--- config.mk ---
export PLATFORM = ihp-sg13g2
export DESIGN_NAME = sram_sdp_clr_flat
export DESIGN_NICKNAME = d
export VERILOG_FILES = /design/src/rtl/sram_pkg.sv /design/src/rtl/sram_sdp_clr_if.sv /design/src/rtl/sram_clear_fsm.sv /design/src/rtl/sram_sdp_clr.sv /design/src/flat_wrapper.sv
export SDC_FILE = /design/constraint.sdc
export NUM_CORES = 1
export LEC_CHECK = 0
export BUFFER_PORTS_ARGS = -buffer_cell sg13g2_buf_2
export CAP_MARGIN = 20
export CORE_ASPECT_RATIO = 1.25
export CORE_UTILIZATION = 60
export CTS_CLUSTER_DIAMETER = 80
export DETAILED_ROUTE_END_ITERATION = 10
export PLACE_DENSITY = 0.87
export SETUP_SLACK_MARGIN = 0.3
export SLEW_MARGIN = 30
export SYNTH_ARGS = -nofsm -noshare
export SYNTH_HDL_FRONTEND = slang
export SYNTH_HIERARCHICAL = 1
export SYNTH_SLANG_ARGS = --single-unit
--- constraint.sdc ---
create_clock -name i_clk -period 4.2 [get_ports i_clk]
set_input_delay 0.42 -clock i_clk [delete_from_list [all_inputs] [get_ports i_clk]]
set_output_delay 0.42 -clock i_clk [all_outputs]
set_load 0.005 [all_outputs]
--- src/rtl/sram_pkg.sv ---
// Shared types and constants for the simple-dual-port SRAM with hardware clear.
// Optional macro SRAM_RD_BYPASS_EN (used in sram_sdp_clr) selects write-first collision reads.
package sram_pkg;

   typedef enum logic {ST_CLEAR, ST_RUN} state_e;

   // Widest word the zero constant covers; users slice it to DATA_WIDTH.
   localparam int unsigned MAX_DATA_WIDTH = 1024;
   localparam logic [MAX_DATA_WIDTH-1:0] ZERO_WORD = '0;

   // Number of byte lanes in a word of width dw (dw must be a multiple of 8).
   function automatic int unsigned bytes_of(input int unsigned dw);
      return dw / 8;
   endfunction

endpackage

--- src/rtl/sram_sdp_clr_if.sv ---
// Request/response bundle for sram_sdp_clr: clear pulse, write port, read port, status.
interface sram_sdp_clr_if #(
   parameter int unsigned ADDR_WIDTH = 5,
   parameter int unsigned DATA_WIDTH = 32
);
   logic                      i_clr;
   logic                      i_wr_en;
   logic [ADDR_WIDTH-1:0]     i_wr_addr;
   logic [DATA_WIDTH/8-1:0]   i_wr_be;
   logic [DATA_WIDTH-1:0]     i_wr_data;
   logic                      i_rd_en;
   logic [ADDR_WIDTH-1:0]     i_rd_addr;
   logic [DATA_WIDTH-1:0]     o_rd_data;
   logic                      o_rd_valid;
   logic                      o_ready;

   modport master (
      output i_clr, i_wr_en, i_wr_addr, i_wr_be, i_wr_data, i_rd_en, i_rd_addr,
      input  o_rd_data, o_rd_valid, o_ready
   );

   modport slave (
      input  i_clr, i_wr_en, i_wr_addr, i_wr_be, i_wr_data, i_rd_en, i_rd_addr,
      output o_rd_data, o_rd_valid, o_ready
   );
endinterface

--- src/rtl/sram_clear_fsm.sv ---
// Clear sequencer: after reset or an i_clr pulse, walks ptr 0..DEPTH-1 issuing zero
// writes, then raises o_ready. All outputs are registered.
module sram_clear_fsm
   import sram_pkg::*;
#(
   parameter int unsigned ADDR_WIDTH = 5,
   parameter int unsigned DEPTH      = 32
) (
   input  logic                  i_clk,
   input  logic                  i_rst,
   input  logic                  i_clr,
   output logic                  o_ready,
   output logic                  o_clr_we,
   output logic [ADDR_WIDTH-1:0] o_clr_addr
);

   localparam logic [ADDR_WIDTH-1:0] LAST_ADDR = ADDR_WIDTH'(DEPTH - 1);

   state_e                  state_q;
   logic [ADDR_WIDTH-1:0]   ptr_q;
   logic                    ready_q;
   logic                    clr_we_q;

   // State, clear pointer and registered outputs advance together.
   always_ff @(posedge i_clk) begin
      if (i_rst) begin
         state_q  <= ST_CLEAR;
         ptr_q    <= '0;
         ready_q  <= 1'b0;
         clr_we_q <= 1'b1;
      end else begin
         case (state_q)
            ST_CLEAR: begin
               if (i_clr) begin
                  ptr_q <= '0;
               end else if (ptr_q == LAST_ADDR) begin
                  state_q  <= ST_RUN;
                  ptr_q    <= '0;
                  ready_q  <= 1'b1;
                  clr_we_q <= 1'b0;
               end else begin
                  ptr_q <= ptr_q + 1'b1;
               end
            end
            ST_RUN: begin
               if (i_clr) begin
                  state_q  <= ST_CLEAR;
                  ptr_q    <= '0;
                  ready_q  <= 1'b0;
                  clr_we_q <= 1'b1;
               end
            end
            default: begin
               state_q  <= ST_CLEAR;
               ptr_q    <= '0;
               ready_q  <= 1'b0;
               clr_we_q <= 1'b1;
            end
         endcase
      end
   end

   assign o_ready    = ready_q;
   assign o_clr_we   = clr_we_q;
   assign o_clr_addr = ptr_q;

endmodule

--- src/rtl/sram_sdp_clr.sv ---
// Simple-dual-port SRAM with byte-enable writes, registered read + valid, and a hardware
// zero-fill sequencer. Define SRAM_RD_BYPASS_EN for write-first same-address reads;
// otherwise a colliding read returns the old word.
module sram_sdp_clr
   import sram_pkg::*;
#(
   parameter int unsigned ADDR_WIDTH = 5,
   parameter int unsigned DATA_WIDTH = 32,
   parameter int unsigned DEPTH      = 32
) (
   input  logic         i_clk,
   input  logic         i_rst,
   sram_sdp_clr_if.slave bus
);

   localparam int unsigned           BYTES   = bytes_of(DATA_WIDTH);
   localparam logic [ADDR_WIDTH:0]   DEPTH_W = (ADDR_WIDTH + 1)'(DEPTH);
   localparam logic [DATA_WIDTH-1:0] ZERO    = ZERO_WORD[DATA_WIDTH-1:0];

   logic [DATA_WIDTH-1:0] mem [DEPTH];

   logic                  ready;
   logic                  clr_we;
   logic [ADDR_WIDTH-1:0] clr_addr;

   logic                  wr_in_range;
   logic                  rd_in_range;
   logic                  wr_ok;
   logic                  rd_acc;
   logic                  bypass;
   logic [DATA_WIDTH-1:0] old_word;
   logic [DATA_WIDTH-1:0] merged;
   logic [DATA_WIDTH-1:0] rd_word;

   logic [DATA_WIDTH-1:0] rd_data_q;
   logic                  rd_valid_q;

   sram_clear_fsm #(
      .ADDR_WIDTH (ADDR_WIDTH),
      .DEPTH      (DEPTH)
   ) u_clear_fsm (
      .i_clk      (i_clk),
      .i_rst      (i_rst),
      .i_clr      (bus.i_clr),
      .o_ready    (ready),
      .o_clr_we   (clr_we),
      .o_clr_addr (clr_addr)
   );

   assign wr_in_range = {1'b0, bus.i_wr_addr} < DEPTH_W;
   assign rd_in_range = {1'b0, bus.i_rd_addr} < DEPTH_W;
   // Reset cycle blocks requests even if o_ready is still high from a previous run.
   assign wr_ok       = ready & ~i_rst & bus.i_wr_en & wr_in_range;
   assign rd_acc      = ready & ~i_rst & bus.i_rd_en;

`ifdef SRAM_RD_BYPASS_EN
   assign bypass = wr_ok & (bus.i_wr_addr == bus.i_rd_addr);
`else
   assign bypass = 1'b0;
`endif

   // Byte merge of write data into the current word at the write address.
   always_comb begin
      old_word = wr_in_range ? mem[bus.i_wr_addr] : ZERO;
      merged   = old_word;
      for (int unsigned k = 0; k < BYTES; k++) begin
         if (bus.i_wr_be[k]) merged[8*k +: 8] = bus.i_wr_data[8*k +: 8];
      end
   end

   // Read word selection: out-of-range reads return zero; collision may bypass.
   always_comb begin
      rd_word = ZERO;
      if (rd_in_range) rd_word = mem[bus.i_rd_addr];
      if (bypass)      rd_word = merged;
   end

   // Array write port: clear sequencer and user writes never overlap (ready is low in clear).
   always_ff @(posedge i_clk) begin
      if (clr_we) begin
         mem[clr_addr] <= ZERO;
      end else if (wr_ok) begin
         mem[bus.i_wr_addr] <= merged;
      end
   end

   // Registered read data and valid; data holds when no read is accepted.
   always_ff @(posedge i_clk) begin
      if (i_rst) begin
         rd_data_q  <= ZERO;
         rd_valid_q <= 1'b0;
      end else begin
         rd_valid_q <= rd_acc;
         if (rd_acc) rd_data_q <= rd_word;
      end
   end

   assign bus.o_rd_data  = rd_data_q;
   assign bus.o_rd_valid = rd_valid_q;
   assign bus.o_ready    = ready;

endmodule

--- src/flat_wrapper.sv ---
// flat-port wrapper written by rule: the top's interface ports become plain ports
module sram_sdp_clr_flat import sram_pkg::*;
#(
   parameter int unsigned ADDR_WIDTH = 5,
   parameter int unsigned DATA_WIDTH = 32,
   parameter int unsigned DEPTH      = 32
)
  (i_clk, i_rst, bus_i_clr, bus_i_wr_en, bus_i_wr_addr, bus_i_wr_be, bus_i_wr_data, bus_i_rd_en, bus_i_rd_addr, bus_o_rd_data, bus_o_rd_valid, bus_o_ready);
  sram_sdp_clr_if #(.ADDR_WIDTH(ADDR_WIDTH), .DATA_WIDTH(DATA_WIDTH)) bus_i ();
  input  logic i_clk;
  input  logic i_rst;
  input wire logic [$bits(bus_i.i_clr)-1:0] bus_i_clr;
  input wire logic [$bits(bus_i.i_wr_en)-1:0] bus_i_wr_en;
  input wire logic [$bits(bus_i.i_wr_addr)-1:0] bus_i_wr_addr;
  input wire logic [$bits(bus_i.i_wr_be)-1:0] bus_i_wr_be;
  input wire logic [$bits(bus_i.i_wr_data)-1:0] bus_i_wr_data;
  input wire logic [$bits(bus_i.i_rd_en)-1:0] bus_i_rd_en;
  input wire logic [$bits(bus_i.i_rd_addr)-1:0] bus_i_rd_addr;
  output wire logic [$bits(bus_i.o_rd_data)-1:0] bus_o_rd_data;
  output wire logic [$bits(bus_i.o_rd_valid)-1:0] bus_o_rd_valid;
  output wire logic [$bits(bus_i.o_ready)-1:0] bus_o_ready;
  assign bus_i.i_clr = bus_i_clr;
  assign bus_i.i_wr_en = bus_i_wr_en;
  assign bus_i.i_wr_addr = bus_i_wr_addr;
  assign bus_i.i_wr_be = bus_i_wr_be;
  assign bus_i.i_wr_data = bus_i_wr_data;
  assign bus_i.i_rd_en = bus_i_rd_en;
  assign bus_i.i_rd_addr = bus_i_rd_addr;
  assign bus_o_rd_data = bus_i.o_rd_data;
  assign bus_o_rd_valid = bus_i.o_rd_valid;
  assign bus_o_ready = bus_i.o_ready;
  sram_sdp_clr #(.ADDR_WIDTH(ADDR_WIDTH), .DATA_WIDTH(DATA_WIDTH), .DEPTH(DEPTH)) u_core (.i_clk(i_clk), .i_rst(i_rst), .bus(bus_i));
endmodule
--- ihp-sg13g2_excerpts/config.mk ---
# From ihp-sg13g2/config.mk (excerpt)
# A value set with ?= is a default, which the design's own settings replace.
export DONT_USE_CELLS += \
sg13g2_lgcp_1 \
sg13g2_sighold \
sg13g2_slgcp_1 \
sg13g2_dfrbp_2
export IO_PLACER_V ?= Metal2
export IO_PLACER_H ?= Metal3
export MIN_ROUTING_LAYER    ?= Metal2
export MAX_ROUTING_LAYER    ?= Metal5
--- ihp-sg13g2_excerpts/tech.lef ---
# From ihp-sg13g2/lef/sg13g2_tech.lef (excerpt)
LAYER Metal1
  TYPE ROUTING ;
  DIRECTION HORIZONTAL ;
  PITCH 0.42 ;
  WIDTH 0.16 ;
END Metal1
LAYER Metal2
  TYPE ROUTING ;
  DIRECTION VERTICAL ;
  PITCH 0.48 ;
  WIDTH 0.20 ;
END Metal2
LAYER Metal3
  TYPE ROUTING ;
  DIRECTION HORIZONTAL ;
  PITCH 0.42 ;
  WIDTH 0.20 ;
END Metal3
LAYER Metal4
  TYPE ROUTING ;
  DIRECTION VERTICAL ;
  PITCH 0.48 ;
  WIDTH 0.20 ;
END Metal4
LAYER Metal5
  TYPE ROUTING ;
  DIRECTION HORIZONTAL ;
  PITCH 0.42 ;
  WIDTH 0.20 ;
END Metal5
# From ihp-sg13g2/lef/sg13g2_stdcell.lef (excerpt)
SITE CoreSite
  CLASS CORE ;
  SIZE 0.48 BY 3.78 ;
END CoreSite
--- ihp-sg13g2_excerpts/setRC.tcl ---
# From ihp-sg13g2/setRC.tcl (excerpt)
# Resistance in kohm and capacitance in pF, per um of wire. Final timing uses extracted values instead.
set_layer_rc -layer Metal2 -resistance 2.53519E-03 -capacitance 1.69121E-04
set_layer_rc -layer Metal3 -resistance 1.54329E-03 -capacitance 1.82832E-04
set_layer_rc -layer Metal4 -resistance 6.31424E-04 -capacitance 1.66454E-04
set_layer_rc -layer Metal5 -resistance 6.84051E-04 -capacitance 8.57431E-05
set_wire_rc -signal -resistance 2.07259E-03 -capacitance 1.73072E-04
set_wire_rc -clock -resistance 2.48603E-03 -capacitance 1.44812E-04
--- ihp-sg13g2_excerpts/cells.lib ---
/* An excerpt, not the whole library; the values are those that the flow read. It holds, for a
   selection of cell families, the type with the most instances after synthesis of run 1. Some cells
   of the worst setup path after synthesis of run 1 are included. Some of that path's arcs have
   their delay table, with only the index points near the path's slews and loads. Where several
   tables fit an arc's edges, the slowest sets its delay; tables that set no delay on this path are
   left out. Other cells, attributes and tables are omitted. */
/* ihp-sg13g2/lib/sg13g2_stdcell_typ_1p20V_25C.lib */
library (sg13g2_stdcell_typ_1p20V_25C) {
  delay_model : table_lookup;
  capacitive_load_unit (1,pf);
  leakage_power_unit : "1pW";
  time_unit : "1ns";
  voltage_unit : "1V";
  nom_temperature : 25;
  nom_voltage : 1.2;
  operating_conditions (sg13g2_stdcell_typ_1p20V_25C) {
    process : 1;
    temperature : 25;
    voltage : 1.2;
  }
  lu_table_template (TIMING_DELAY_7x7ds1) {
    variable_1 : input_net_transition;
    variable_2 : total_output_net_capacitance;
  }
  cell (sg13g2_buf_4) {
    area : 14.5152;
    cell_leakage_power : 337.354;
    pin (X) {
      direction : "output";
      function : "A";
    }
    pin (A) {
      direction : "input";
      capacitance : 0.00370215;
    }
  }
  cell (sg13g2_buf_8) {
    area : 23.5872;
    pin (X) {
      direction : "output";
      function : "A";
      timing () {
        related_pin : "A";
        timing_sense : positive_unate;
        timing_type : combinational;
        cell_rise (TIMING_DELAY_7x7ds1) {
          index_1 ("0.0966, 0.174");
          index_2 ("0.001, 0.1872, 0.312");
          values ( \
            "0.0936785, 0.167695, 0.211413", \
            "0.118276, 0.194256, 0.23788" \
          );
        }
        cell_fall (TIMING_DELAY_7x7ds1) {
          index_1 ("0.0186, 0.0966");
          index_2 ("0.001, 0.1872");
          values ( \
            "0.0630408, 0.128584", \
            "0.100198, 0.166951" \
          );
        }
      }
    }
    pin (A) {
      direction : "input";
      capacitance : 0.00856578;
    }
  }
  cell (sg13g2_dfrbpq_1) {
    area : 48.9888;
    cell_leakage_power : 510.516;
    pin (Q) {
      direction : "output";
      function : "IQ";
    }
    pin (CLK) {
      direction : "input";
      capacitance : 0.00276968;
    }
    pin (D) {
      direction : "input";
      capacitance : 0.00141962;
    }
    pin (RESET_B) {
      direction : "input";
      capacitance : 0.00508666;
    }
    ff (IQ,IQN) {
      clear : "RESET_B'";
      clocked_on : "CLK";
      next_state : "D";
    }
  }
  cell (sg13g2_mux2_1) {
    area : 18.144;
    cell_leakage_power : 246.339;
    pin (X) {
      direction : "output";
      function : "(!S*A0)+(S*A1)";
      timing () {
        related_pin : "S";
        timing_sense : negative_unate;
        timing_type : combinational;
        when : "(A0 * !A1)";
        cell_fall (TIMING_DELAY_7x7ds1) {
          index_1 ("0.0186, 0.0966");
          index_2 ("0.001, 0.0234");
          values ( \
            "0.138607, 0.204684", \
            "0.171992, 0.237997" \
          );
        }
      }
    }
    pin (A0) {
      direction : "input";
      capacitance : 0.00278055;
    }
    pin (A1) {
      direction : "input";
      capacitance : 0.00288461;
    }
    pin (S) {
      direction : "input";
      capacitance : 0.00505031;
    }
  }
  cell (sg13g2_mux2_2) {
    area : 19.9584;
    pin (X) {
      direction : "output";
      function : "(!S*A0)+(S*A1)";
      timing () {
        related_pin : "S";
        timing_sense : negative_unate;
        timing_type : combinational;
        when : "(A0 * !A1)";
        cell_fall (TIMING_DELAY_7x7ds1) {
          index_1 ("0.0186, 0.0966");
          index_2 ("0.001, 0.0468");
          values ( \
            "0.15996, 0.238554", \
            "0.193317, 0.272163" \
          );
        }
      }
    }
    pin (A0) {
      direction : "input";
      capacitance : 0.00277208;
    }
    pin (A1) {
      direction : "input";
      capacitance : 0.00287527;
    }
    pin (S) {
      direction : "input";
      capacitance : 0.00504218;
    }
  }
  cell (sg13g2_nand2b_1) {
    area : 9.072;
    cell_leakage_power : 128.618;
    pin (Y) {
      direction : "output";
      function : "!(!A_N*B)";
    }
    pin (A_N) {
      direction : "input";
      capacitance : 0.00224218;
    }
    pin (B) {
      direction : "input";
      capacitance : 0.00302537;
    }
  }
  cell (sg13g2_nand3_1) {
    area : 9.072;
    pin (Y) {
      direction : "output";
      function : "!(A*B*C)";
      timing () {
        related_pin : "B";
        timing_sense : negative_unate;
        timing_type : combinational;
        cell_rise (TIMING_DELAY_7x7ds1) {
          index_1 ("0.0186, 0.0966");
          index_2 ("0.001, 0.0234");
          values ( \
            "0.0295372, 0.0930953", \
            "0.057047, 0.136423" \
          );
        }
      }
    }
    pin (A) {
      direction : "input";
      capacitance : 0.00287977;
    }
    pin (B) {
      direction : "input";
      capacitance : 0.00300949;
    }
    pin (C) {
      direction : "input";
      capacitance : 0.00297917;
    }
  }
  cell (sg13g2_nor3_2) {
    area : 16.3296;
    pin (Y) {
      direction : "output";
      function : "!(A+B+C)";
      timing () {
        related_pin : "B";
        timing_sense : negative_unate;
        timing_type : combinational;
        cell_rise (TIMING_DELAY_7x7ds1) {
          index_1 ("0.0966, 0.174, 0.3294");
          index_2 ("0.001, 0.0468");
          values ( \
            "0.0892436, 0.298488", \
            "0.103805, 0.324675", \
            "0.121817, 0.374676" \
          );
        }
      }
    }
    pin (A) {
      direction : "input";
      capacitance : 0.00575969;
    }
    pin (B) {
      direction : "input";
      capacitance : 0.0057518;
    }
    pin (C) {
      direction : "input";
      capacitance : 0.00557185;
    }
  }
  cell (sg13g2_o21ai_1) {
    area : 9.072;
    cell_leakage_power : 126.64;
    pin (Y) {
      direction : "output";
      function : "!((A1+A2)*B1)";
    }
    pin (A1) {
      direction : "input";
      capacitance : 0.00337155;
    }
    pin (A2) {
      direction : "input";
      capacitance : 0.0033406;
    }
    pin (B1) {
      direction : "input";
      capacitance : 0.00320963;
    }
  }
}
Word level (Yosys, flattened, before mapping):

Memory sizes are Yosys's and may differ from the RTL's. A register that Yosys moved wholly into a read port is not among the register bits.
Cells that the tools add are included.

* bits in registers: 9
* word-level logic and storage cells: 54
* bits of input ports: 51
* RAM bits: 1024
* memories: 1

Memories
* u_core.mem: words 32, width 32, read ports 1, clocked after Yosys merged registers in 1, wr ports 1, line sram_sdp_clr.sv:20 `logic [DATA_WIDTH-1:0] mem [DEPTH];`

* reduce and logical (&&, ||, !) cells: 6
* add/subtract/negate cells: 1
* muxes and demuxes: 28
* bitwise gates (word level): 5
* eq/ne operators: 8

Operators with widths (count)
* 2-to-1 mux 32 bit: 1
* 2-to-1 mux 8 bit: 4
* OR reduction 32 bit: 1
* 2-to-1 mux 5 bit: 4
* 2-to-1 mux 1 bit: 14
* one-hot mux 5 bit (2 select lines): 1
* AND reduction 2 bit: 4
* inequality test 2 bit (second input constant): 3
* one-hot mux 1 bit (2 select lines): 3
* adder 5 x 1 -> 5 bit (second input constant): 1
* equality test 5 bit (second input constant): 1
* 2-to-1 mux 4 bit: 1
* inequality test 1 bit (second input constant): 4
* AND 1 bit: 3
* AND reduction 3 bit: 1
* inverter 1 bit: 2

Longest topological paths before layout:

Gate-level depths: netlist of run 1.

* word-level depth: 9
* mapped depth: 10
* depth with buffers taken out: 6

Modules after synthesis:

The synthesis of run 1 kept the hierarchy.

By module, submodules not included
* sram_sdp_clr: area an instance 93102.2 um2, sequential area each 51781.2 um2, cells an instance 3434, times used 1
* sram_clear_fsm: area an instance 673.1 um2, sequential area each 391.9 um2, cells an instance 38, times used 1

Least setup slack after synthesis of run 1:

No wires, ideal clock.

* path type: input port to flip-flop
* start: input port i_rst
* end: memory u_core.mem[11][23]
* library setup time: 122 ps
* stages on the path: 9
* data arrival time: 1484 ps
* slack: 2594 ps
* path through: nand3b_1 nor3_2 buf_8 mux2_2 buf_8 buf_16 nand3_1 buf_4 mux2_1

* word-level cells in the longest chain between the ends: 9
* elaborated cells on any way between the ends: 14
* classes of those cells: mux: 6; bitwise: 3; reduce/logical: 5

RTL lines
* from (decl): line flat_wrapper.sv:11 `input logic i_rst;`
* inverter 1 bit (*): line sram_sdp_clr.sv:53 `assign wr_ok = ready & ~i_rst & bus.i_wr_en & wr_in_range;`
* AND 1 bit (*) (2 in series): line sram_sdp_clr.sv:53
* 2-to-1 mux 1 bit (*): line sram_sdp_clr.sv:82 `end else if (wr_ok) begin`
* 2-to-1 mux 1 bit (*): line sram_sdp_clr.sv:80 `if (clr_we) begin`
* 2-to-1 mux 1 bit (implied by the code) (*): line sram_sdp_clr.sv:83 `mem[bus.i_wr_addr] <= merged;`
* AND reduction 2 bit (no line)
* OR reduction 32 bit (no line)
* 2-to-1 mux 32 bit (no line), or another cell as far along
* to (decl): line sram_sdp_clr.sv:20

Mark *: on every way between the ends. The rest lies on a longest branch, timed or not.

Final worst setup path of run 1:

* start: register u_core.u_clear_fsm.ready_q (netlist: u_core/u_clear_fsm/o_ready)
* end: memory u_core.mem[20][1]

* word-level cells in the longest chain between the ends: 8
* elaborated cells on any way between the ends: 13
* classes of those cells: mux: 6; bitwise: 2; reduce/logical: 5

RTL lines
* from (decl): line sram_clear_fsm.sv:21 `logic ready_q;`
* from (signal assigned): line sram_clear_fsm.sv:29 `ready_q <= 1'b0;`
* from (signal assigned): line sram_clear_fsm.sv:39 `ready_q <= 1'b1;`
* from (signal assigned): line sram_clear_fsm.sv:49 `ready_q <= 1'b0;`
* AND 1 bit (*) (2 in series): line sram_sdp_clr.sv:53
* 2-to-1 mux 1 bit (*): line sram_sdp_clr.sv:82
* 2-to-1 mux 1 bit (*): line sram_sdp_clr.sv:80
* 2-to-1 mux 1 bit (implied by the code) (*): line sram_sdp_clr.sv:83
* AND reduction 2 bit (no line)
* OR reduction 32 bit (no line)
* 2-to-1 mux 32 bit (no line), or another cell as far along

Marked as above.

The excerpt's cells in the synthesized netlist of run 1:

Instances and area
* mux2_1: count 1066, area 19341.5 um2
* dfrbpq_1: count 1065, area 52173.1 um2
* buf_4: count 253, area 3672.3 um2
* o21ai_1: count 97, area 880.0 um2
* nand2b_1: count 85, area 771.1 um2
* nand3_1: count 79, area 716.7 um2
* buf_8: count 26, area 613.3 um2
* mux2_2: count 10, area 199.6 um2
* nor3_2: count 1, area 16.3 um2
* types not in the excerpt (24): count 790, area 15391.4 um2
* total: count 3472, area 93775.3 um2

Slew, load and delay along the worst setup path after synthesis of run 1:

No wires, ideal clock.

* path type: input port to flip-flop
* input arrival: 0.4200 ns

Arc by arc
* nand3b_1: pins A_N->Y, transitions fall->fall, slew at the input 0.0000 ns, load capacitance 0.0082 pF, arc delay 0.1130 ns, arrival at the output 0.5330 ns
* nor3_2: pins B->Y, transitions fall->rise, slew at the input 0.0968 ns, load capacitance 0.0138 pF, arc delay 0.1478 ns, arrival at the output 0.6808 ns
* buf_8: pins A->X, transitions rise->rise, slew at the input 0.1271 ns, load capacitance 0.0877 pF, arc delay 0.1382 ns, arrival at the output 0.8190 ns
* mux2_2: pins S->X, transitions rise->fall, slew at the input 0.0597 ns, load capacitance 0.0084 pF, arc delay 0.1903 ns, arrival at the output 1.0093 ns
* buf_8: pins A->X, transitions fall->fall, slew at the input 0.0449 ns, load capacitance 0.0451 pF, arc delay 0.0912 ns, arrival at the output 1.1005 ns
* buf_16: pins A->X, transitions fall->fall, slew at the input 0.0331 ns, load capacitance 0.0290 pF, arc delay 0.0750 ns, arrival at the output 1.1756 ns
* nand3_1: pins B->Y, transitions fall->rise, slew at the input 0.0219 ns, load capacitance 0.0039 pF, arc delay 0.0389 ns, arrival at the output 1.2145 ns
* buf_4: pins A->X, transitions rise->rise, slew at the input 0.0366 ns, load capacitance 0.0408 pF, arc delay 0.1131 ns, arrival at the output 1.3275 ns
* mux2_1: pins S->X, transitions rise->fall, slew at the input 0.0574 ns, load capacitance 0.0014 pF, arc delay 0.1565 ns, arrival at the output 1.4840 ns

* data arrival time: 1.4840 ns
* required time: 4.0781 ns
* slack: 2.5941 ns

==> run metrics, run 1 <==
final period utilization 0.639; largest net degree at the start of global routing 17; CP max stage delay between 300 and 400 ps; Seq cells post-synth 1065; crit path capture type register; total area of sequential cells 52200 um2; library cells used by synthesis 33; Final Hold Vio Count 0; final core occ 0.691; Avg Inst Size Synth 27.0 um2; final instance area 107000 um2; First-pass DRT Iterations 7; Max clock buf depth 4; worst rel slew slack 0.638; status finished, violations left; vias in the first global route 32100; critical path class reg -> reg; tap cells 0; I/O pins 85; share of cells above drive strength 1 0.0621; LEAKAGE 3.83 uW; Die Area around 190000 um2; setup TNS 0 ps; Port Buffer Count 84; Initial Utilization 0.605; H-tree depth 5; unrepaired setup endpoints after global routing no; core footprint approximately 150000 um2; failing checks fanout limit; power per cell area 226 nW/um2; Vias/cell 6.58; CP max-delay cell buf_1; Arr. time, crit path 2970 ps; DRC 0; Placement Cell Area 98500 um2; commonest cells after routing, fill and taps aside 1066 x mux2_1, 1065 x dfrbpq_1, 1065 x tiehi; Crit path required time ~4500 ps; dominant synthesized flop cell dfrbpq_1; fmax approximately 0.37 GHz; clock latency on the worst-skew pair approximately 420 ps; xor/xnor cell area share of the yosys netlist 0.000310; Startpoint Class register; max-fanout violation count 1; Worst Max-Slew Pin Slew 908 ps; top cell type's share of synthesized area 0.556; post-CTS resize count 0; first-pass GRT wire length approximately 260000 um; clock sink total approximately 1100; sequential element share of the synthesized area 0.556; GRT Util Overall 0.124; Compound-Gate Fraction of Synth Area 0.0203; Final Max Slew Viols 0; post-synthesis cell count 3472; CTS tree done; CP most frequent cell buf_1; n_diodes 0; FP Rows around 120; Avg WL per Cell 38.6 um; GPL Wtd Cong 0.481; Antenna Nets Post-Route 0; CTS Root Cell buf_16; number of buffers and inverters on the critical path 7; crit-path max FO 8; worst-case hold slack between 200 and 300 ps; fillcell total 6027; Hold Crit Class in -> reg; gr ovfl total 0; Final nets 4734; Final HPWL DP between 100000 and 150000 um; CTS clock-pin slew for the worst setup and hold paths about 20 ps; cell family with most CP delay buffers and inverters; Post-CTS Setup Inserts 0; Num CTS Buffers 183; crit-path cells nand3b_1 -> nor3_2 -> buf_1 -> buf_1 -> buf_1 -> and2_1 -> buf_1 -> buf_1 -> buf_1 -> buf_1 -> mux2_1; post-synthesis mux area share 0.317; Synthesis Warnings 5; antenna violations before repair 2; IR drop worst, VDD about 3400 uV; top cells by area, synth dfrbpq_1 56%, mux2_1 21%, mux4_1 11%, buf_4 3.9%, buf_2 1.1%; Yosys top cell by area dfrbpq_1; multi-input logic area 35300 um2; largest family of logic cells by synthesized area multiplexers; Final Critical Period 2680 ps; final wirelength 181000 um; Max Cap Viol 0; Setup-failing EPs final 0; worst clock skew 21.3 ps; initial drt markers 2110; vias 30900; Post-CTS Hold Fix Bufs 0; Area Overhead vs Synth 14.2%; Die Y 477 um; simple-gate share of the synthesized area 0.0388; most common cell after layout, fill and taps aside mux2_1; Die X 389 um; synthesized area 93800 um2
==> flip-flops by register name, indices dropped and copies added (netlist names) <==
register / count
u_core/mem: 1024
u_core/u_clear_fsm/o_ready: 1
u_core/u_clear_fsm/o_clr_we: 1
u_core/u_clear_fsm/o_clr_addr: 5
u_core/bus.o_rd_data: 32
u_core/bus.o_rd_valid: 1
u_core/u_clear_fsm/state_q: 1
==> through the flow <==
step                      setup WS [ps]  total power, uW  cells
after floorplan                    2590            14400   4535
after global placement             1430            14500   4498
after detailed placement           1320            14500   4498
after CTS                          1570            24100   4689
after global routing               1300            24600   4689
final                              1520            24200   4689
==> worst paths after layout <==
kind                              startpoint                           to  slack [ps]  cells after the start
hold / removal                     bus_i_clr  u_core/u_clear_fsm/o_clr_we         280                      4
hold reg to reg     u_core/bus.o_rd_data[27]     u_core/bus.o_rd_data[27]         310                      1
setup reg to reg  u_core/u_clear_fsm/o_ready            u_core/mem[20][1]        1520                     11
setup / recovery  u_core/u_clear_fsm/o_ready            u_core/mem[20][1]        1520                     11
==> routing by layer <==
metal,wire length [um],GRT usage
Metal2,97500,0.311
Metal5,271,0.000389
Metal4,8260,0.00744
Metal3,75100,0.189
==> synthesized netlist by cell type (2+ instances only) <==
master    number
nand2_1       77
a21o_1        32
nor2_1        47
nand2b_1      85
xnor2_1        2
buf_4        253
nand4_1        4
buf_16        12
mux4_1       268
nor3_1        29
a221oi_1      28
or2_1         12
a21oi_1       20
inv_1         14
buf_2        115
nand3b_1       7
or3_1          5
o21ai_1       97
nor2b_1       13
and2_1        52
buf_8         26
mux2_1      1066
tiehi          2
a22oi_1        3
nand3_1       79
buf_1         43
and3_1         2
dfrbpq_1    1065
mux2_2        10
==> layout make-up <==
cell class | instances | share of cell area
multi-input combinational | 1942 | 0.330
timing repair buffer | 412 | 0.0296
clock inverter | 1 | 0.0000508
sequential | 1065 | 0.487
inverter | 14 | 0.000712
tie | 1065 | 0.0722
clock buffer | 190 | 0.0805
==> report_power, final <==
part,switching [uW],internal (uW)
registers,0.850,13700
logic,369,347
clock network,3120,6580
total,3490,20700
==> cell families after synthesis <==
family / Yosys count
buffers and inverters: 463
AND/OR/NAND/NOR: 416
other: 2
AO/OA/AOI/OAI: 180
flip-flops: 1065
multiplexers: 1344
XOR/XNOR: 2
==> worst register-to-register path: stages (launching register included) <==
cell	delay [ps]
dfrbpq_1	230
nand3b_1	220
nor3_2	160
buf_1	230
buf_1	310
buf_1	270
and2_1	220
buf_1	190
buf_1	180
buf_1	190
buf_1	210
mux2_1	160
Note: power is estimated with default switching activity, not from simulation.
==> inputs of run 2 (changes only) <==
==> constraint.sdc (replaced) <==
create_clock -name i_clk -period 2.64 [get_ports i_clk]
set_input_delay 0.264 -clock i_clk [delete_from_list [all_inputs] [get_ports i_clk]]
set_output_delay 0.264 -clock i_clk [all_outputs]
set_load 0.005 [all_outputs]
==> run 2 against run 1 <==
The flow still finishes with violations (fanout limit). Highest routed layer unchanged. Utilization is 0.57 points higher. Sequential cell count stayed put. Critical endpoint is now u_core/mem[9][9]. First-iteration DRC count is 8.8% higher. Non-clock buffer count is 72 higher. Cell count is 1.6% higher. Die area stayed put. Hold slack worse by 180 ps. Setup slack worse by 1100 ps. Maximum frequency is 18% higher.
==> run metrics, run 2 (synthesized netlist as in run 1, its figures left out) <==
Antenna Nets Post-Route 0 (unchanged); failing checks fanout limit; unrepaired setup endpoints after global routing yes; clock sink total 1065 (unchanged); vias in the first global route 32700 (+2.0%); Initial Utilization 0.605 (unchanged); crit path capture type register; CP most frequent cell buf_1; Avg WL per Cell 39.3 um (+1.7%); crit-path max FO 8 (unchanged); H-tree depth 5 (unchanged); post-place setup slack 121 ps (-1200 ps); final wirelength 187000 um (+3.3%); gr ovfl total 0 (unchanged); critical path class reg -> reg; Final Hold Vio Count 0 (unchanged); Die Area 185000 um2 (unchanged); Hold Crit Class in -> reg; combinational fraction of design power 0.030 (about the same); Largest register FFs 1024 (unchanged); Num CTS Buffers 183 (unchanged); Crit path required time 2930 ps (-1550 ps); Final HPWL DP 132000 um (+1.9%); internal power 32900 uW (+59%); I/O pins 85 (unchanged); Top reg by flops u_core/mem; max-fanout violation count 1 (unchanged); share of cells above drive strength 1 0.0785 (+0.0165); setup TNS 0 ps (unchanged); Arr. time, crit path 2560 ps (-410 ps); CTS Root Cell buf_16; Clock power frac 0.402 (about the same); Vias/cell 6.60 (+0.27%); Die X 389 um (unchanged); initial drt markers 2296 (+8.8%); Port Buffer Count 84 (unchanged); Setup-failing EPs final 0 (unchanged); CTS tree done; largest net degree at the start of global routing 17 (unchanged); CTS clock-pin slew for the worst setup and hold paths 20 ps (about the same); Worst Max-Slew Pin Slew 828 ps (-79.9 ps); GRT Util Overall 0.128 (+0.00387); status finished, violations left; FP Rows 116 (unchanged); LEAKAGE 3.81 uW (-0.58%); GPL Wtd Cong 0.486 (+1.2%); vias 31400 (+1.8%); Final Max Slew Viols 0 (unchanged); tap cells 0 (unchanged); antenna violations before repair 0 (-2); crit-path cells nor2b_1 -> and2_1 -> a21o_1 -> buf_1 -> buf_1 -> nand3_1 -> mux2_1; fmax 0.441 GHz (+18%); DRC 0 (unchanged); Final nets 4806 (+1.5%); clock latency on the worst-skew pair 430 ps (about the same); power per cell area 357 nW/um2 (+58%); worst clock skew 35.5 ps (+14.1 ps); Max clock buf depth 4 (unchanged); CP max-delay cell nand3_1; Max Cap Viol 0 (unchanged); most common cell after layout, fill and taps aside mux2_1; core footprint 155000 um2 (unchanged); CP max stage delay 640 ps (+330 ps); final worst slack 374 ps (-1140 ps); Switching Share 0.146 (+0.00164); Area Overhead vs Synth 15.1%; IR drop worst, VDD 8440 uV (+150%); Startpoint Class register; worst rel slew slack 0.670 (+0.0319); First-pass DRT Iterations 5 (-2); n_diodes 0 (unchanged); commonest cells after routing, fill and taps aside 1066 x mux2_1, 1065 x dfrbpq_1, 1065 x tiehi; Final Critical Period 2270 ps (-419 ps); final period utilization 0.858 (+0.219); Net Sw Power 5640 uW (+61%); sequential share of power 0.567 (-0.002); Die Y 477 um (unchanged); first-pass GRT wire length 272000 um (+2.9%)
[run 2: cell types whose count changed in the layout (fill, tap and decap cells not counted), sizes merged]
| cell | delta |
|---|---|
| dlygate4sd3 | +1 |
| inv | +1 |
| buf | +71 |
[run 2: worst paths after layout]
kind,startpoint,end,slack (ps),depth (start not counted)
max,u_core/u_clear_fsm/o_ready,u_core/mem[9][9],370,7
min,bus_i_clr,u_core/u_clear_fsm/o_ready,100,4
max reg2reg,u_core/u_clear_fsm/o_ready,u_core/mem[9][9],370,7
min reg2reg,u_core/mem[21][10],u_core/mem[21][10],310,1
[run 2: timing repair]
action	4_1_cts	5_1_grt
gates cloned	0	0
resized for setup	0	7
endpoints found under the setup margin	105	236
endpoints found under the hold margin	0	4
setup buffers	3	13
pin swaps	1	7
hold buffers	0	1
[run 2: cell type report]
| class | count | area (um2) |
|---|---|---|
| tie | 1065 | 7730 |
| clock inverter | 2 | 10.9 |
| timing repair buffer | 484 | 4040 |
| fill | 5895 | 46900 |
| multi-input combinational | 1942 | 35300 |
| inverter | 14 | 76.2 |
| clock buffer | 190 | 8620 |
| sequential | 1065 | 52200 |
[run 2: power groups by stage]
stage               sequential, uW  clock, uW  combinational [uW]
global placement             22000          0                1100
global route                 21900      16100                1230
detailed placement           22000          0                1110
finish                       21900      15500                1170
CTS                          21900      15500                1110
floorplan                    22000          0                 904
[run 2: per-stage QoR]
step / std cells / hold WS [ps] / util / total power, uW / instance area, um2
floorplan: 4535 / 270 / - / 22900 / 101000
global placement: 4553 / 301 / 0.640 / 23100 / 99100
detailed placement: 4553 / 302 / 0.640 / 23100 / 99100
CTS: 4748 / 23.3 / 0.696 / 38500 / 108000
global route: 4762 / 6.12 / 0.697 / 39200 / 108000
finish: 4762 / 105 / 0.697 / 38500 / 108000
[run 2: metal layers]
metal   wire length (um)  track usage
Metal2            101000        0.325
Metal3             77000        0.193
Metal4              9250      0.00651
Metal5               231     0.000167
[run 2: critical path, delay by kind of cell, from the launching register on]
kind | cells | cell delay [ps]
AOI/OAI and AO/OA | 1 | 230
and+or+nand+nor | 3 | 1040
muxes | 1 | 280
DFF | 1 | 220
buffers and inverters | 2 | 380
==> inputs of run 3 (changes only) <==
--- a/config.mk
+++ b/config.mk
@@ -11,7 +11,7 @@
 export CORE_UTILIZATION = 60
 export CTS_CLUSTER_DIAMETER = 80
 export DETAILED_ROUTE_END_ITERATION = 10
-export PLACE_DENSITY = 0.87
+export PLACE_DENSITY = 0.8
 export SETUP_SLACK_MARGIN = 0.3
 export SLEW_MARGIN = 30
 export SYNTH_ARGS = -nofsm -noshare
==> run 3 against run 2 <==
The flow still finishes with violations (fanout limit). Hold slack improved by 29 ps. Clock power barely moved. Largest power group unchanged. Clock skew down 20 ps. Final area grew 0.10%. Combinational power barely moved. Sequential power about the same. Setup slack lost 15 ps. Register-to-register slack worse by 20 ps. Critical path depth is the same. Via count shrank 3.9%. Highest routed layer unchanged. Sequential cell count unchanged. Global-route usage decreased by 0.23 points. Critical endpoint is now u_core/mem[25][18].
==> run metrics, run 3 (synthesized netlist as in run 1, its figures left out) <==
Area Overhead vs Synth 15.3%; clock latency on the worst-skew pair 420 ps (about the same); Num CTS Buffers 183 (unchanged); sequential share of power 0.568 (about the same); Max clock buf depth 4 (unchanged); Worst Max-Slew Pin Slew 962 ps (+135 ps); power per cell area 356 nW/um2 (-0.22%); final wirelength 183000 um (-2.3%); Max Cap Viol 0 (unchanged); Post-CTS Hold Fix Bufs 0 (unchanged); FP Rows 116 (unchanged); vias in the first global route 32000 (-2.2%); IR drop worst, VDD 6450 uV (-24%); crit-path cells nand3b_1 -> nor3_2 -> buf_1 -> buf_1 -> mux2_1 -> nand2_1 -> mux2_1; clock sink total 1065 (unchanged); LEAKAGE 3.75 uW (-1.6%); status finished, violations left; CTS tree done; Initial Utilization 0.605 (unchanged); crit path capture type register; critical path class reg -> reg; commonest cells after routing, fill and taps aside 1066 x mux2_1, 1065 x dfrbpq_1, 1065 x tiehi; GRT Util Overall 0.126 (-0.00229); Avg WL per Cell 38.4 um (-2.2%); r2r startpoint u_core/u_clear_fsm/o_ready; gr ovfl total 0 (unchanged); Worst Setup SP u_core/u_clear_fsm/o_ready; Final nets 4801 (-0.10%); CP max stage delay 530 ps (-110 ps); Die Y 477 um (unchanged); WL Metal2 97200 um (-3.3%); I/O pins 85 (unchanged); largest net degree at the start of global routing 17 (unchanged); Die X 389 um (unchanged); Final Max Slew Viols 0 (unchanged); worst rel slew slack 0.616 (-0.0537); initial drt markers 2069 (-9.9%); unrepaired setup endpoints after global routing yes; failing checks fanout limit; worst-case hold slack 134 ps (+29.4 ps); Port Buffer Count 84 (unchanged); worst clock skew 15.5 ps (-20.0 ps); hold path startpoint bus_i_clr; Startpoint Class register; n_diodes 0 (unchanged); internal power 32900 uW (about the same); CP max-delay cell nand2_1; max-fanout violation count 1 (unchanged); First-pass DRT Iterations 5 (unchanged); GPL Wtd Cong 0.490 (+0.74%); share of cells above drive strength 1 0.0816 (+0.00304); H-tree depth 5 (unchanged); total power 38500 uW (-0.12%); Die Area 185000 um2 (unchanged); antenna violations before repair 1 (+1); Placement Cell Area 99100 um2 (about the same); most common cell after layout, fill and taps aside mux2_1; CTS Root Cell buf_16; DRC 0 (unchanged); Clock power frac 0.402 (about the same); final instance area 108000 um2 (+0.10%); routed wl Metal3 77000 um (about the same); Largest register FFs 1024 (unchanged); crit-path max FO 8 (unchanged); Net Sw Power 5590 uW (-0.89%); Metal4 wire len 8350 um (-9.8%); Setup-failing EPs final 0 (unchanged); final period utilization 0.864 (+0.00580); CTS clock-pin slew for the worst setup and hold paths 20 ps (about the same); number of buffers and inverters on the critical path 2 (unchanged); Final Hold Vio Count 0 (unchanged); vias 30200 (-3.9%); Switching Share 0.145 (-0.00113); fmax 0.438 GHz (-0.67%); Final Critical Period 2280 ps (+15.3 ps); Crit path required time 2920 ps (about the same); Top reg by flops u_core/mem; Vias/cell 6.35 (-3.8%); cell family with most CP delay simple AND/OR/NAND/NOR gates; Final HPWL DP 130000 um (-1.5%); core footprint 155000 um2 (unchanged); Arr. time, crit path 2560 ps (about the same); setup TNS 0 ps (unchanged); tap cells 0 (unchanged); Hold Crit Class in -> reg; first-pass GRT wire length 265000 um (-2.4%); combinational fraction of design power 0.030 (about the same); Antenna Nets Post-Route 0 (unchanged)
run 3: path summary, 6_finish.rpt:
check | end | slack (ps) | cells after the start
hold / removal | u_core/u_clear_fsm/o_ready | 130 | 4
setup reg to reg | u_core/mem[25][18] | 360 | 7
hold reg to reg | u_core/bus.o_rd_data[10] | 300 | 2
setup / recovery | u_core/mem[25][18] | 360 | 7
run 3: area by class of cell:
class	instances	area, um2
Clock buffer	190	8620
Inverter	14	76.2
Sequential cell	1065	52200
Tie cell	1065	7730
Multi-Input combinational cell	1942	35300
Clock inverter	1	5.44
Fill cell	6173	46800
Timing Repair Buffer	479	4140
run 3: worst reg2reg max path, stage by stage (launching register included):
cell,delay (ps)
dfrbpq_1,250
nand3b_1,160
nor3_2,200
buf_1,230
buf_1,250
mux2_1,270
nand2_1,530
mux2_1,270
run 3: stage by stage:
stage | cells | worst slack (ps) | utilization
floorplan | 4535 | 1190 | -
global placement | 4547 | 58.2 | 0.640
detailed placement | 4547 | 39.0 | 0.640
CTS | 4738 | 354 | 0.695
global route | 4756 | 275 | 0.698
finish | 4756 | 359 | 0.698
run 3: power by group through the flow:
| stage | Clock, uW | Combinational [uW] | Sequential [uW] |
|---|---|---|---|
| floorplan | 0 | 904 | 22000 |
| global placement | 0 | 1110 | 22000 |
| detailed placement | 0 | 1110 | 22000 |
| CTS | 15500 | 1120 | 21900 |
| global route | 16100 | 1230 | 21900 |
| finish | 15500 | 1160 | 21900 |
run 3: what timing repair did:
action / 4_1_cts / 5_1_grt
gates resized for setup: 2 / 8
setup endpoints to repair: 20 / 355
pin swaps: 0 / 11
setup buffers: 0 / 18
run 3: metal layers:
metal,vias to the layer above,share of wire,track usage
Metal4,33,0.046,0.00846
Metal1,15200,-,-
Metal3,807,0.42,0.194
Metal2,14200,0.53,0.311
Metal5,-,0.00088,0
